`src/rtl/tmdb_trig_tx.sv`:
```
// Trigger-frame transmitter: queues flagged events with their BCID and sends 3-word frames.
// Latency: det edge to W0 is 2 cycles when idle; each word holds until tx_ready, and a full FIFO drops events.
module tmdb_trig_tx #(
    parameter int          FIFO_DEPTH = 4,
    parameter int          BC_MAX     = 3563,
    parameter logic [15:0] IDLE_WORD  = 16'hBC50
) (
    input  logic               clk,
    input  logic               rst,
    input  logic [3:0]         det,
    input  logic signed [18:0] e6,
    input  logic signed [18:0] e56,
    input  logic               bcr,
    input  logic               tx_ready,
    output logic [15:0]        tx_data,
    output logic               tx_valid,
    output logic               tx_sof,
    output logic [11:0]        bcid,
    output logic [7:0]         drop_cnt
);
    localparam int AW = $clog2(FIFO_DEPTH);

    typedef struct packed {
        logic [11:0] bc;
        logic [3:0]  det;
        logic [11:0] e6;
        logic [11:0] e56;
    } evt_t;

    typedef enum logic [1:0] {S_IDLE, S_W0, S_W1, S_W2} state_t;

    function automatic logic [11:0] sat(input logic signed [18:0] x);
        if (x[18])
            return 12'h000;
        else if (|x[17:12])
            return 12'hFFF;
        else
            return x[11:0];
    endfunction

    evt_t        mem [FIFO_DEPTH];
    evt_t        frame;
    logic [AW-1:0] wr_ptr, rd_ptr;
    logic [AW:0]   count;
    logic          full, empty, wr_en, pop;
    state_t        state, state_n;

    assign full  = (count == (AW+1)'(FIFO_DEPTH));
    assign empty = (count == '0);
    assign wr_en = (|det) && !full;

    always_ff @(posedge clk or posedge rst) begin
        if (rst)
            bcid <= '0;
        else if (bcr)
            bcid <= '0;
        else if (bcid == 12'(BC_MAX))
            bcid <= '0;
        else
            bcid <= bcid + 12'd1;
    end

    always_ff @(posedge clk or posedge rst) begin
        if (rst)
            drop_cnt <= '0;
        else if ((|det) && full && (drop_cnt != 8'hFF))
            drop_cnt <= drop_cnt + 8'd1;
    end

    always_ff @(posedge clk) begin
        if (wr_en)
            mem[wr_ptr] <= '{bc: bcid, det: det, e6: sat(e6), e56: sat(e56)};
    end

    // Full is judged on pre-edge occupancy, so a same-cycle pop never admits an extra write.
    always_ff @(posedge clk or posedge rst) begin
        if (rst) begin
            wr_ptr <= '0;
            rd_ptr <= '0;
            count  <= '0;
        end else begin
            if (wr_en)
                wr_ptr <= wr_ptr + 1'b1;
            if (pop)
                rd_ptr <= rd_ptr + 1'b1;
            case ({wr_en, pop})
                2'b10:   count <= count + 1'b1;
                2'b01:   count <= count - 1'b1;
                default: count <= count;
            endcase
        end
    end

    always_ff @(posedge clk or posedge rst) begin
        if (rst) begin
            state <= S_IDLE;
            frame <= '0;
        end else begin
            state <= state_n;
            if (pop)
                frame <= mem[rd_ptr];
        end
    end

    always_comb begin
        state_n  = state;
        pop      = 1'b0;
        tx_valid = 1'b0;
        tx_sof   = 1'b0;
        tx_data  = IDLE_WORD;
        case (state)
            S_IDLE: begin
                if (!empty) begin
                    pop     = 1'b1;
                    state_n = S_W0;
                end
            end
            S_W0: begin
                tx_valid = 1'b1;
                tx_sof   = 1'b1;
                tx_data  = {4'hA, frame.bc};
                if (tx_ready)
                    state_n = S_W1;
            end
            S_W1: begin
                tx_valid = 1'b1;
                tx_data  = {frame.det, frame.e6};
                if (tx_ready)
                    state_n = S_W2;
            end
            S_W2: begin
                tx_valid = 1'b1;
                tx_data  = {4'h5, frame.e56};
                if (tx_ready) begin
                    if (!empty) begin
                        pop     = 1'b1;
                        state_n = S_W0;
                    end else begin
                        state_n = S_IDLE;
                    end
                end
            end
        endcase
    end
endmodule

```
`config.mk`:
```
export PLATFORM = asap7
export DESIGN_NAME = tmdb_trig_tx
export DESIGN_NICKNAME = d
export VERILOG_FILES = /design/src/rtl/tmdb_trig_tx.sv
export SDC_FILE = /design/constraint.sdc
export NUM_CORES = 1
export LEC_CHECK = 0
export BUFFER_PORTS_ARGS = -buffer_cell BUFx2_ASAP7_75t_R
export CAP_MARGIN = 20
export CELL_PAD_IN_SITES_DETAIL_PLACEMENT = 0
export CELL_PAD_IN_SITES_GLOBAL_PLACEMENT = 2
export CORE_MARGIN = 1
export CORE_UTILIZATION = 37
export CORNER = WC
export CTS_CLUSTER_DIAMETER = 15
export DETAILED_ROUTE_END_ITERATION = 10
export PLACE_DENSITY = 0.79
export SLEW_MARGIN = 10
export SYNTH_ARGS = -nofsm -noshare
export SYNTH_HDL_FRONTEND = slang
export SYNTH_SLANG_ARGS = --single-unit
```
`constraint.sdc`:
```
# times in ps, capacitances in fF
create_clock -name clk -period 390 [get_ports clk]
set_input_delay 58.5 -clock clk [delete_from_list [all_inputs] [get_ports clk]]
set_output_delay 58.5 -clock clk [all_outputs]
set_load 2 [all_outputs]
```
# Yosys cells after proc, flatten, opt, wreduce, memory -nomap -nowiden
# Memory sizes are Yosys's and may differ from the RTL's. A register that Yosys moved wholly into a read port is not among the register bits.
# Index checks and enable logic that the tools add are counted.
[op_classes]
addsub = 6
n_mul = 0
div_mod_pow = 0
n_lt_le_gt_ge = 0
eq_ne = 12
n_shift = 0
n_mux = 23
bitwise_logic = 0
n_reduce_logical = 12
[op_table]
columns = ["cell", "count"]
rows = [
  ["2-to-1 mux 12 bit", 8],
  ["one-hot mux 16 bit (3 select lines)", 1],
  ["adder 12 x 1 -> 12 bit (second input constant)", 1],
  ["equality test 12 bit (second input constant)", 1],
  ["OR reduction 6 bit", 2],
  ["adder 8 x 1 -> 8 bit (second input constant)", 1],
  ["2-to-1 mux 2 bit", 4],
  ["inequality test 2 bit (second input constant)", 4],
  ["inequality test 8 bit (second input constant)", 1],
  ["one-hot mux 2 bit (4 select lines)", 1],
  ["2-to-1 mux 1 bit", 7],
  ["equality test 2 bit (second input constant)", 3],
  ["one-hot mux 3 bit (2 select lines)", 1],
  ["adder 2 x 1 -> 2 bit (second input constant)", 2],
  ["equality test 2 x 1 -> 1 bit (second input constant)", 2],
  ["AND reduction 4 bit", 1],
  ["OR reduction 4 bit", 1],
  ["adder 3 x 1 -> 3 bit (second input constant)", 1],
  ["equality test 3 bit (second input constant)", 1],
  ["logical AND 1 bit", 3],
  ["zero test 3 bit", 1],
  ["OR reduction 3 bit", 1],
  ["subtractor 3 x 1 -> 3 bit (second input constant)", 1],
  ["zero test 2 bit", 1],
  ["3 further kinds", 3],
]
[word_totals]
ff_bits = 29
latchBits = 0
ram_bits = 160
romBits = 0
output_inout_bits = 38
wordCells = 60
mem_count = 1
[mem_list]
columns = ["memory", "depth", "word_bits", "rd", "rd_ports_with_merged_regs", "wr", "line_no", "rtl"]
rows = [
  ["mem", 4, 40, 1, 1, 1, "41", "evt_t mem [FIFO_DEPTH];"],
]

# Depth between registers and ports, before layout
# Gate-level depths: netlist of the first run.
[depth]
depth_word = 6
depth_mapped = 8
mapped_depth_nobuf = 5

# Worst setup path before layout of the first run
# Ideal clock, no wire load.
[synth_path]
path_type = "register -> register"
start = "register drop_cnt[1]"
end = "register drop_cnt[2]"
t_arrival_ps = 383.2
setup_slack_ps = -27.6
stages_incl_launch_ff = 6
path_buffers = 0
synth_period_minus_slack_ps = 417.6
cell_sequence = "DFFASRHQNx1 > OR5x1 > OR4x1 > NAND2x2 > OR3x1 > XNOR2x2"
[synth_between]
elab_chain_cells = 2
word_cells_on_any_way = 3
[synth_rtl]
columns = ["element", "line_no", "rtl"]
rows = [
  ["from (decl)", "19", "output logic [7:0] drop_cnt"],
  ["from (signal assigned)", "67", "drop_cnt <= drop_cnt + 8'd1;"],
  ["branches (longest 2 deep; another with adder 8 x 1 -> 8 bit)", "-", ""],
]
# Several ways; the timed one is not identified.
# A chain may end at the register's enable or synchronous reset.

# Worst setup path in the final report of the first run
[layout_path]
start = "register state[0]"
end = "output port tx_data[8]"
[layout_between]
elab_chain_cells = 2
word_cells_on_any_way = 4
[layout_rtl]
columns = ["element", "line_no", "rtl"]
rows = [
  ["from (decl)", "46", "state_t state, state_n;"],
  ["from (signal assigned)", "99", "state <= state_n;"],
  ["equality test 2 bit / equality test 2 x 1 -> 1 bit (equally long branches)", "111", "case (state)"],
  ["one-hot mux 16 bit (3 select lines) (*)", "111", ""],
  ["to (decl)", "15", "output logic [15:0] tx_data,"],
]
# Mark *: on every way between the ends. The rest lies on a longest branch, timed or not.

==> flow_summary.ini, run 1 <==
[run_status]
status = complete, but fails checks
violations = negative setup slack

[synth]
synthesis.area_um2 = 158
synthArstFlopShare = 0.301
netlist_instances = 1183
synthAdderAreaFrac = 0
synth_comb_area_leader = compound AO/OA/AOI/OAI gates
synthXorXnorAreaFrac = 0.0113
yosys.area_share.simple = 0.194
ys_ff_latch = 229
synthFlopType = DFFHQNx1
avgSynthCellArea_um2 = 0.134
synth_compound_area_frac = 0.244
synth.yosys.seq_area_share = 0.461
yosys_warnings = 1
synth_cell_type_count = 34

[routing]
wl_per_cell_um = 2.29
firstDrtPassIters = 4
drt_iter0_drc = 168
ant_nets = 0
dr_wl_m3_um = 1810
vias = 11600
m2_length_um = 1630
wirelength_um = 3860
route.m4.wl_um = 326
drcViolationCount = 0
routed_via_density = 6.88

[timing]
slew_violations = 0
hold_viol = 0
worst_pin_slew_ps = 189
fin_ws_ps = -133
rsz0062_at_grt = yes
tns_ps = -4905
fin_worst_skew_ps = 12.1
setup-violations-final = 140
slew_headroom = 0.410
fin_crit_sh = 1.34
min_period_ps = 523
max_freq_ghz = 1.91

[clocking]
htree_levels = 1
cts-root-buf = BUFx4
clkTransAtPathRegs_ps = 24
clk_latency_ps = 148
cts_sinks = 229
cts_buffer_depth = 3
cts_tree = done
cts_inserted_buffers = 29

[hold_path]
hold_path.startpoint = e56[0]
min_to = mem[0][0]
whs_path_depth = 4
min_path_type = input port to register

[floorplan]
io_pins = 84
rows = 76
die_area_um2 = 514
dieHeight_um = 22.7
fp.coreArea_um2 = 423
initial_core_util = 0.373
dieWidth_um = 22.7

[run]
drv_cap = 0

[power_and_ir_drop]
power_density_nw_per_um2 = 17900
ir_drop_v = 0.00613
p_leak_uw = 2.47
total_power_uw = 3590

[placement]
dp_hpwl_um = 2430
globalplace.congestion = 0.555
port_buffers = 83

[layout]
n_antenna_cell = 0
nNetsFinal = 1563
syn_to_final_growth_pct = 27.0
drive_above_1_share = 0.445

[worst_setup_path]
critPathKind = register to primary output
endpoint_kind = primary output
crit_family = flip-flops
crit_arrival_ps = 465
r2r_setup_slack_ps = -59
cp_max_fo = 6
reg2reg_to = frame[3]
cp-start-kind = register
r2r_cells = 7
crit_chain = INVx1 -> BUFx6f -> OA211x2 -> AO21x1 -> BUFx2
path_buf_inv = 3
cpPeakStageDelay_ps = 112
slowest_stage = DFFASRHQNx1
cp.required_ps = 332
worstReg2RegStart = state[0]

[global_route]
track_usage = 0.0842
grt_start_max_net_pins = 57
grt_pass1_wl_um = 5480
grt_overflow_total = 0
grt_pass1_vias = 10100
registers in the layout, summed over array words and instances (netlist names):
name and cells:
wr_ptr 2, frame 40, mem 160, bcid 12
drop_cnt 8, count 3, state 2, rd_ptr 2
metal layers:
layer,vias to the layer above,global-route usage,share of wire
M1,4498,-,-
M7,-,0,0
M4,100,0.0168,0.084
M2,6456,0.211,0.42
M6,0,0,0
M5,0,0.0181,0.025
M3,577,0.165,0.47
synthesized netlist by cell type, drive strengths merged, types with 9 or more instances:
master	number	area [um2]
NAND2	124	11.0
OR4	10	1.04
AOI21	22	2.57
AND3	34	2.97
INV	138	6.05
OAI21	9	1.05
DFFHQN	160	46.7
DFFASRHQN	69	26.2
AO221	22	3.21
XNOR2	10	1.62
OA21	122	12.5
OR3	13	1.14
NOR2	72	6.30
BUF	85	8.08
OA211	42	4.90
AO21	146	12.9
AND2	82	7.17
metrics by stage:
stage / cell area, um2 / std cells / utilization / setup WS, ps / hold slack [ps]
after global routing: 201 / 1690 / 0.474 / -151 / 0.486
after floorplan: 162 / 1251 / - / -25.3 / 71.2
after CTS: 191 / 1631 / 0.450 / -132 / 2.53
after detailed placement: 173 / 1494 / 0.408 / -23.4 / 81.8
final: 201 / 1690 / 0.474 / -133 / 10.5
after global placement: 173 / 1494 / 0.408 / -18.8 / 81.3
kinds of logic (layout without fill, tap and decap cells):
logic type                count (synthesis)  in the layout
xor gates and xnor gates                 11             11
DFF                                     229            229
buffers and inverters                   223            507
AOI/OAI and AO/OA                       373            374
and+or+nand+nor                         346            348
other                                     1             69
tightest hold or removal path, delay by kind of cell:
| family | cells | cell delay (ps) |
|---|---|---|
| AO/OA/AOI/OAI | 2 | 70 |
| buffers and inverters | 2 | 49 |
where the power goes:
part,internal [uW],switching [uW],total [uW],leakage (uW)
registers,1030,172,1200,0.652
logic,1060,853,1920,1.69
clock network,269,199,467,0.134
total,2360,1220,3590,2.47
worst max path at each step:
stage | startpoint | endpoint | slack [ps] | cells after the start
final | state[0] | tx_data[8] | -133 | 5
after global routing | state[1] | tx_data[4] | -151 | 6
after CTS | state[1] | tx_data[9] | -132 | 5
after detailed placement | det[0] | mem[2][22] | -23 | 7
after global placement | det[0] | mem[2][22] | -19 | 7
after floorplan | drop_cnt[1] | drop_cnt[2] | -25 | 5
cell type report:
cell class | instances | area [um2]
repair buffers | 317 | 31.8
clock inverters | 3 | 0.219
tie cells | 69 | 3.02
multi-input cells | 733 | 74.6
flip-flops and latches | 229 | 72.8
clock buffers | 49 | 7.19
fillers | 2232 | 223
well taps | 152 | 4.43
inverters | 138 | 6.63
timing repair:
item	4_1_cts	5_1_grt
gates resized for setup	147	136
setup buffers	43	45
hold buffers	36	3
endpoints found under the hold margin	100	7
gates cloned	9	17
setup endpoints to repair	150	212
pin swaps	27	43
placed cells by master, fill, tap and decap left out, drive strengths merged:
| cell type | instances |
|---|---|
| NAND2 | 124 |
| DFFASRHQN | 69 |
| AOI22 | 4 |
| OR4 | 10 |
| OAI22 | 4 |
| XOR2 | 1 |
| OR3 | 13 |
| TIEHI | 69 |
| AO221 | 22 |
| AOI211 | 1 |
| AOI21 | 22 |
| AO32 | 1 |
| BUF | 366 |
| AND2 | 84 |
| OR2 | 5 |
| AND4 | 2 |
| OR5 | 4 |
| DFFHQN | 160 |
| AND3 | 34 |
| OAI21 | 9 |
| XNOR2 | 10 |
| AO21 | 146 |
| OA211 | 42 |
| OA21 | 123 |
| INV | 141 |
| NOR2 | 72 |
No activity file was read; power rests on OpenSTA's default activity.
==> inputs of run 2 (changes only) <==
- SETUP_SLACK_MARGIN: default -> 5.0
==> run 2 against run 1 <==
  * The flow still finishes with violations (negative setup slack)
  * Via count is 1.7% higher
  * Critical path depth is 1 higher
  * Largest cell class unchanged
  * Hold slack better by 0.96 ps
  * First-iteration DRC count is 45% higher
  * Clock power is 4.5% lower
  * Critical endpoint is now tx_data[11]
  * Clock skew is 1.2 ps higher
  * Final area is 3.1% higher
==> flow_summary.ini, run 2 (synthesis results as in run 1) <==
[run_status]
status = complete, but fails checks
violations = negative setup slack

[routing]
routed_via_density = 6.86
ant_nets = 0
m2_length_um = 1670
drcViolationCount = 0
route.m4.wl_um = 373
wl_per_cell_um = 2.35
wirelength_um = 4050
firstDrtPassIters = 4
dr_wl_m3_um = 1930
drt_iter0_drc = 243
vias = 11800

[worst_setup_path]
critPathKind = register to primary output
path_buf_inv = 3
crit_family = buffers and inverters
cp_common_cell = BUFx3
crit_chain = BUFx3 -> BUFx6f -> AND2x2 -> AO21x1 -> AOI22x1 -> BUFx3
crit_arrival_ps = 459
slowest_stage = DFFASRHQNx1
cp.required_ps = 332
cp-start-kind = register
cpPeakStageDelay_ps = 97
endpoint_kind = primary output
cp_max_fo = 8

[placement]
dp_hpwl_um = 2440
placed_cells_incl_taps = 1495
globalplace.congestion = 0.558
port_buffers = 83
dpl_cell_area_um2 = 174

[timing]
hold_viol = 0
slew_headroom = 0.409
fin_ws_ps = -127
slew_violations = 0
fin_crit_sh = 1.33
setup-violations-final = 165
fin_worst_skew_ps = 13.3
max_freq_ghz = 1.93
min_period_ps = 517
rsz0062_at_grt = yes
worst_pin_slew_ps = 189
holdWs_ps = 11.4

[floorplan]
fp.coreArea_um2 = 423
dieHeight_um = 22.7
initial_core_util = 0.373
io_pins = 84
rows = 76
dieWidth_um = 22.7
die_area_um2 = 514

[global_route]
grt_pass1_wl_um = 5710
grt_overflow_total = 0
grt_start_max_net_pins = 62
grt_pass1_vias = 10400
track_usage = 0.0883

[clocking]
clkTransAtPathRegs_ps = 23
cts_tree = done
cts_inserted_buffers = 29
htree_levels = 1
cts_sinks = 229
cts_buffer_depth = 3
clk_latency_ps = 149
cts-root-buf = BUFx4

[power_and_ir_drop]
ir_drop_v = 0.00633
p_leak_uw = 2.61
power_density_nw_per_um2 = 18000

[layout]
syn_to_final_growth_pct = 31.0
reg.largest.list = mem x160, frame x40, bcid x12
n_antenna_cell = 0
largest_register_ff_count = 160
fin_util = 0.489
nNetsFinal = 1597
stdcell_count = 1725
final_cell_mix = BUFx2 (199), DFFHQNx1 (160), AO21x1 (139)
drive_above_1_share = 0.472
stdcell_area_um2 = 207
final_common_cell = BUFx2
largest_register = mem

[run]
drv_cap = 0

[hold_path]
min_path_type = input port to register
run 2: cell count changes in the layout (fill, tap and decap cells not counted), sizes merged:
cell / change
AND2: +1
AND3: +1
INV: -1
BUF: +34
run 2: final cells by class:
class,instances,area [um2]
fillers,2178,216
multi-input cells,735,76.6
flip-flops and latches,229,72.8
repair buffers,349,36.4
clock buffers,51,6.91
inverters,138,6.65
well taps,152,4.43
tie cells,69,3.02
clock inverters,2,0.146
run 2: per-layer routing:
| layer | share of wire | GRT usage |
|---|---|---|
| M5 | 0.020 | 0.0161 |
| M6 | 0 | 0 |
| M7 | 0 | 0 |
| M3 | 0.48 | 0.173 |
| M4 | 0.092 | 0.0230 |
| M2 | 0.41 | 0.219 |
run 2: where the power goes:
group	leakage (uW)	switching [uW]	internal [uW]
Clock	0.124	195	251
Sequential	0.652	176	1030
Combinational	1.84	903	1160
Total	2.61	1270	2440
run 2: final timing paths:
kind | endpoint | slack (ps) | cells after the start | from
max in group asynchronous | bcid[2] | 275 | 6 | rst
worst max-delay path | tx_data[11] | -127 | 6 | state[1]
worst max register to register | frame[11] | -83 | 10 | state[1]
min in group asynchronous | drop_cnt[3] | 28 | 6 | rst
worst min-delay path | mem[3][4] | 11 | 4 | e56[4]
worst min register to register | frame[30] | 87 | 1 | frame[30]
run 2: metrics by stage:
step                      setup WS [ps]  total power [uW]  TNS [ps]
after floorplan                   -25.3              2630      -289
after global placement            -28.4              2830     -1595
after detailed placement          -33.7              2840     -1709
after CTS                          -130              3510     -4027
after global routing               -148              3850     -8254
final                              -127              3720     -6205
run 2: what timing repair did:
| item | in CTS | in global routing |
|---|---|---|
| hold buffers | 36 | 8 |
| setup buffers | 68 | 35 |
| endpoints found under the hold margin | 142 | 19 |
| gates resized for setup | 213 | 114 |
| endpoints found under the setup margin | 200 | 211 |
| pin swaps | 15 | 22 |
| gates cloned | 17 | 16 |
run 2: worst reg2reg max path, stage by stage (launching register included):
cell and delay, ps:
DFFASRHQNx1 97, BUFx3 43, BUFx2 33, BUFx6f 25, AND2x4 30, BUFx6f 27, BUFx2 31, OAI21x1 37
BUFx3 39, BUFx10 31, AO221x1 46
==> inputs of run 3 (changes only) <==
- CORE_UTILIZATION: 37 -> 38
- CTS_BUF_LIST: default -> BUFx8_ASAP7_75t_R
- PLACE_DENSITY: 0.79 -> 0.89
==> run 3 against run 2 <==
  * The flow still finishes with violations (negative setup slack)
  * Clock power down 7.4%
  * Clock-buffer cell count down 20
  * Routed wire length is 7.8% lower
  * Setup slack better by 33 ps
  * Final area decreased by 4.3%
  * Total power fell by 2.8%
  * First-iteration DRC count grew 7.0%
  * Hold slack worse by 2.1 ps
  * Critical path type unchanged
  * Critical endpoint is now tx_data[5]
  * Largest cell class unchanged
  * Highest routed layer unchanged
==> flow_summary.ini, run 3 (synthesis results as in run 1) <==
[layout]
largest_register = mem
n_antenna_cell = 0
nNetsFinal = 1507
final_common_cell = DFFHQNx1
largest_register_ff_count = 160
reg.largest.list = mem x160, frame x40, bcid x12
stdcell_count = 1629
syn_to_final_growth_pct = 25.3
num-fill-cells = 2084
drive_above_1_share = 0.433
final_cell_mix = DFFHQNx1 (160), AO21x1 (139), BUFx2 (134)

[floorplan]
dieHeight_um = 22.4
initial_core_util = 0.383
fp.coreArea_um2 = 412
die_area_um2 = 501
dieWidth_um = 22.4
io_pins = 84
rows = 75

[placement]
globalplace.congestion = 0.597
port_buffers = 83
dp_hpwl_um = 2430
placed_cells_incl_taps = 1496
place_ws_ps = -20.3

[clocking]
cts-root-buf = BUFx8
cts_buffer_depth = 3
cts_sinks = 229
cts_tree = done
htree_levels = 1
cts_inserted_buffers = 28
clk_latency_ps = 121
clkTransAtPathRegs_ps = 23

[timing]
holdWs_ps = 9.35
fin_worst_skew_ps = 7.74
fin_crit_sh = 1.24
worst_pin_slew_ps = 158
hold_viol = 0
slew_violations = 0
fin_ws_ps = -94.2
max_freq_ghz = 2.07
slew_headroom = 0.508
rsz0062_at_grt = yes
min_period_ps = 484
setup-violations-final = 132

[hold_path]
min_path_type = input port to register

[global_route]
grt_pass1_vias = 9998
grt_pass1_wl_um = 5420
grt_overflow_total = 0
track_usage = 0.0839
grt_start_max_net_pins = 41

[power_and_ir_drop]
p_leak_uw = 2.40
pwr-share-clk = 0.115
power_density_nw_per_um2 = 18200
power_frac_comb = 0.552
internal_power_uw = 2360
seq_power_share = 0.334
swShare = 0.346
switchingPower_uw = 1250
ir_drop_v = 0.00538

[worst_setup_path]
endpoint_kind = primary output
slowest_stage = DFFASRHQNx1
cpPeakStageDelay_ps = 92
path_buf_inv = 5
crit_family = buffers and inverters
crit_chain = BUFx6f -> INVx3 -> BUFx6f -> BUFx6f -> AO21x1 -> OAI22x1 -> BUFx3
cp_common_cell = BUFx6f
crit_arrival_ps = 426
cp_max_fo = 5
cp.required_ps = 332
critPathKind = register to primary output
cp-start-kind = register

[routing]
wirelength_um = 3730
firstDrtPassIters = 4
drt_iter0_drc = 260
routed_via_density = 7.00
drcViolationCount = 0
wl_per_cell_um = 2.29
vias = 11400
ant_nets = 0

[run_status]
violations = negative setup slack
status = complete, but fails checks

[run]
drv_cap = 0
[run 3: cell types whose count changed in the layout (fill, tap and decap cells not counted), moves of 9 or more]
| cell | before | now |
|---|---|---|
| BUFx2 | 199 | 134 |
| BUFx6f | 74 | 46 |
| BUFx3 | 61 | 46 |
| NAND2x1 | 106 | 91 |
| NAND2x2 | 18 | 33 |
| INVx1 | 117 | 131 |
| INVx2 | 6 | 18 |
| NOR2x1 | 51 | 60 |
| NOR2x2 | 21 | 12 |
[run 3: path summary, 6_finish.rpt]
path                           start         end  slack [ps]  cells after the start
min in group asynchronous        rst     bcid[5]          20                      4
max                         state[1]  tx_data[5]         -94                      7
max reg2reg                 state[0]   frame[32]         -35                      8
min reg2reg                frame[35]   frame[35]          84                      1
min                              bcr     bcid[4]           9                      4
max in group asynchronous        rst   rd_ptr[1]         248                      5
[run 3: what timing repair did]
item                                   CTS  global route
pin swaps                               19            22
hold buffers                             4             0
endpoints found under the hold margin   28             0
setup buffers                           21            39
setup endpoints to repair              160           194
cloned                                  11            13
gates resized for setup                124           113
[run 3: worst register-to-register path, stage by stage (launching register included)]
cell and delay [ps]:
DFFASRHQNx1 111, INVx2 26, BUFx3 30, AND3x1 40, OA21x2 50, BUFx6f 39
BUFx6f 33, AND3x1 36, AO221x1 29
[run 3: power groups by stage]
stage	sequential [uW]	clock (uW)	combinational (uW)
after floorplan	1200	0	1430
after global placement	1210	0	1640
after detailed placement	1210	0	1650
after CTS	1190	416	1800
after global routing	1220	436	2080
final	1210	413	1990
[run 3: through the flow]
step	util	total power [uW]	instance area, um2	setup TNS, ps
after global routing	0.480	3740	198	-4917
after detailed placement	0.425	2860	175	-813
after global placement	0.425	2840	175	-576
final	0.480	3610	198	-3125
after floorplan	-	2630	164	-289
after CTS	0.457	3410	188	-2723
[run 3: metal layers]
metal | up-vias | wire, um | global-route usage
M1 | 4382 | - | -
M2 | 6382 | 1540 | 0.209
M3 | 549 | 1790 | 0.165
M4 | 92 | 317 | 0.0183
M5 | 0 | 88 | 0.0176
M6 | 0 | 0 | 0
M7 | - | 0 | 0
[run 3: final cells by class]
cell class | count | area (um2) | area share
clock buffers | 31 | 5.42 | 0.0274
clock inverters | 17 | 0.919 | 0.00464
inverters | 138 | 6.31 | 0.0319
multi-input cells | 733 | 76.4 | 0.386
flip-flops and latches | 229 | 72.8 | 0.368
well taps | 150 | 4.37 | 0.0221
tie cells | 69 | 3.02 | 0.0152
repair buffers | 262 | 28.7 | 0.145
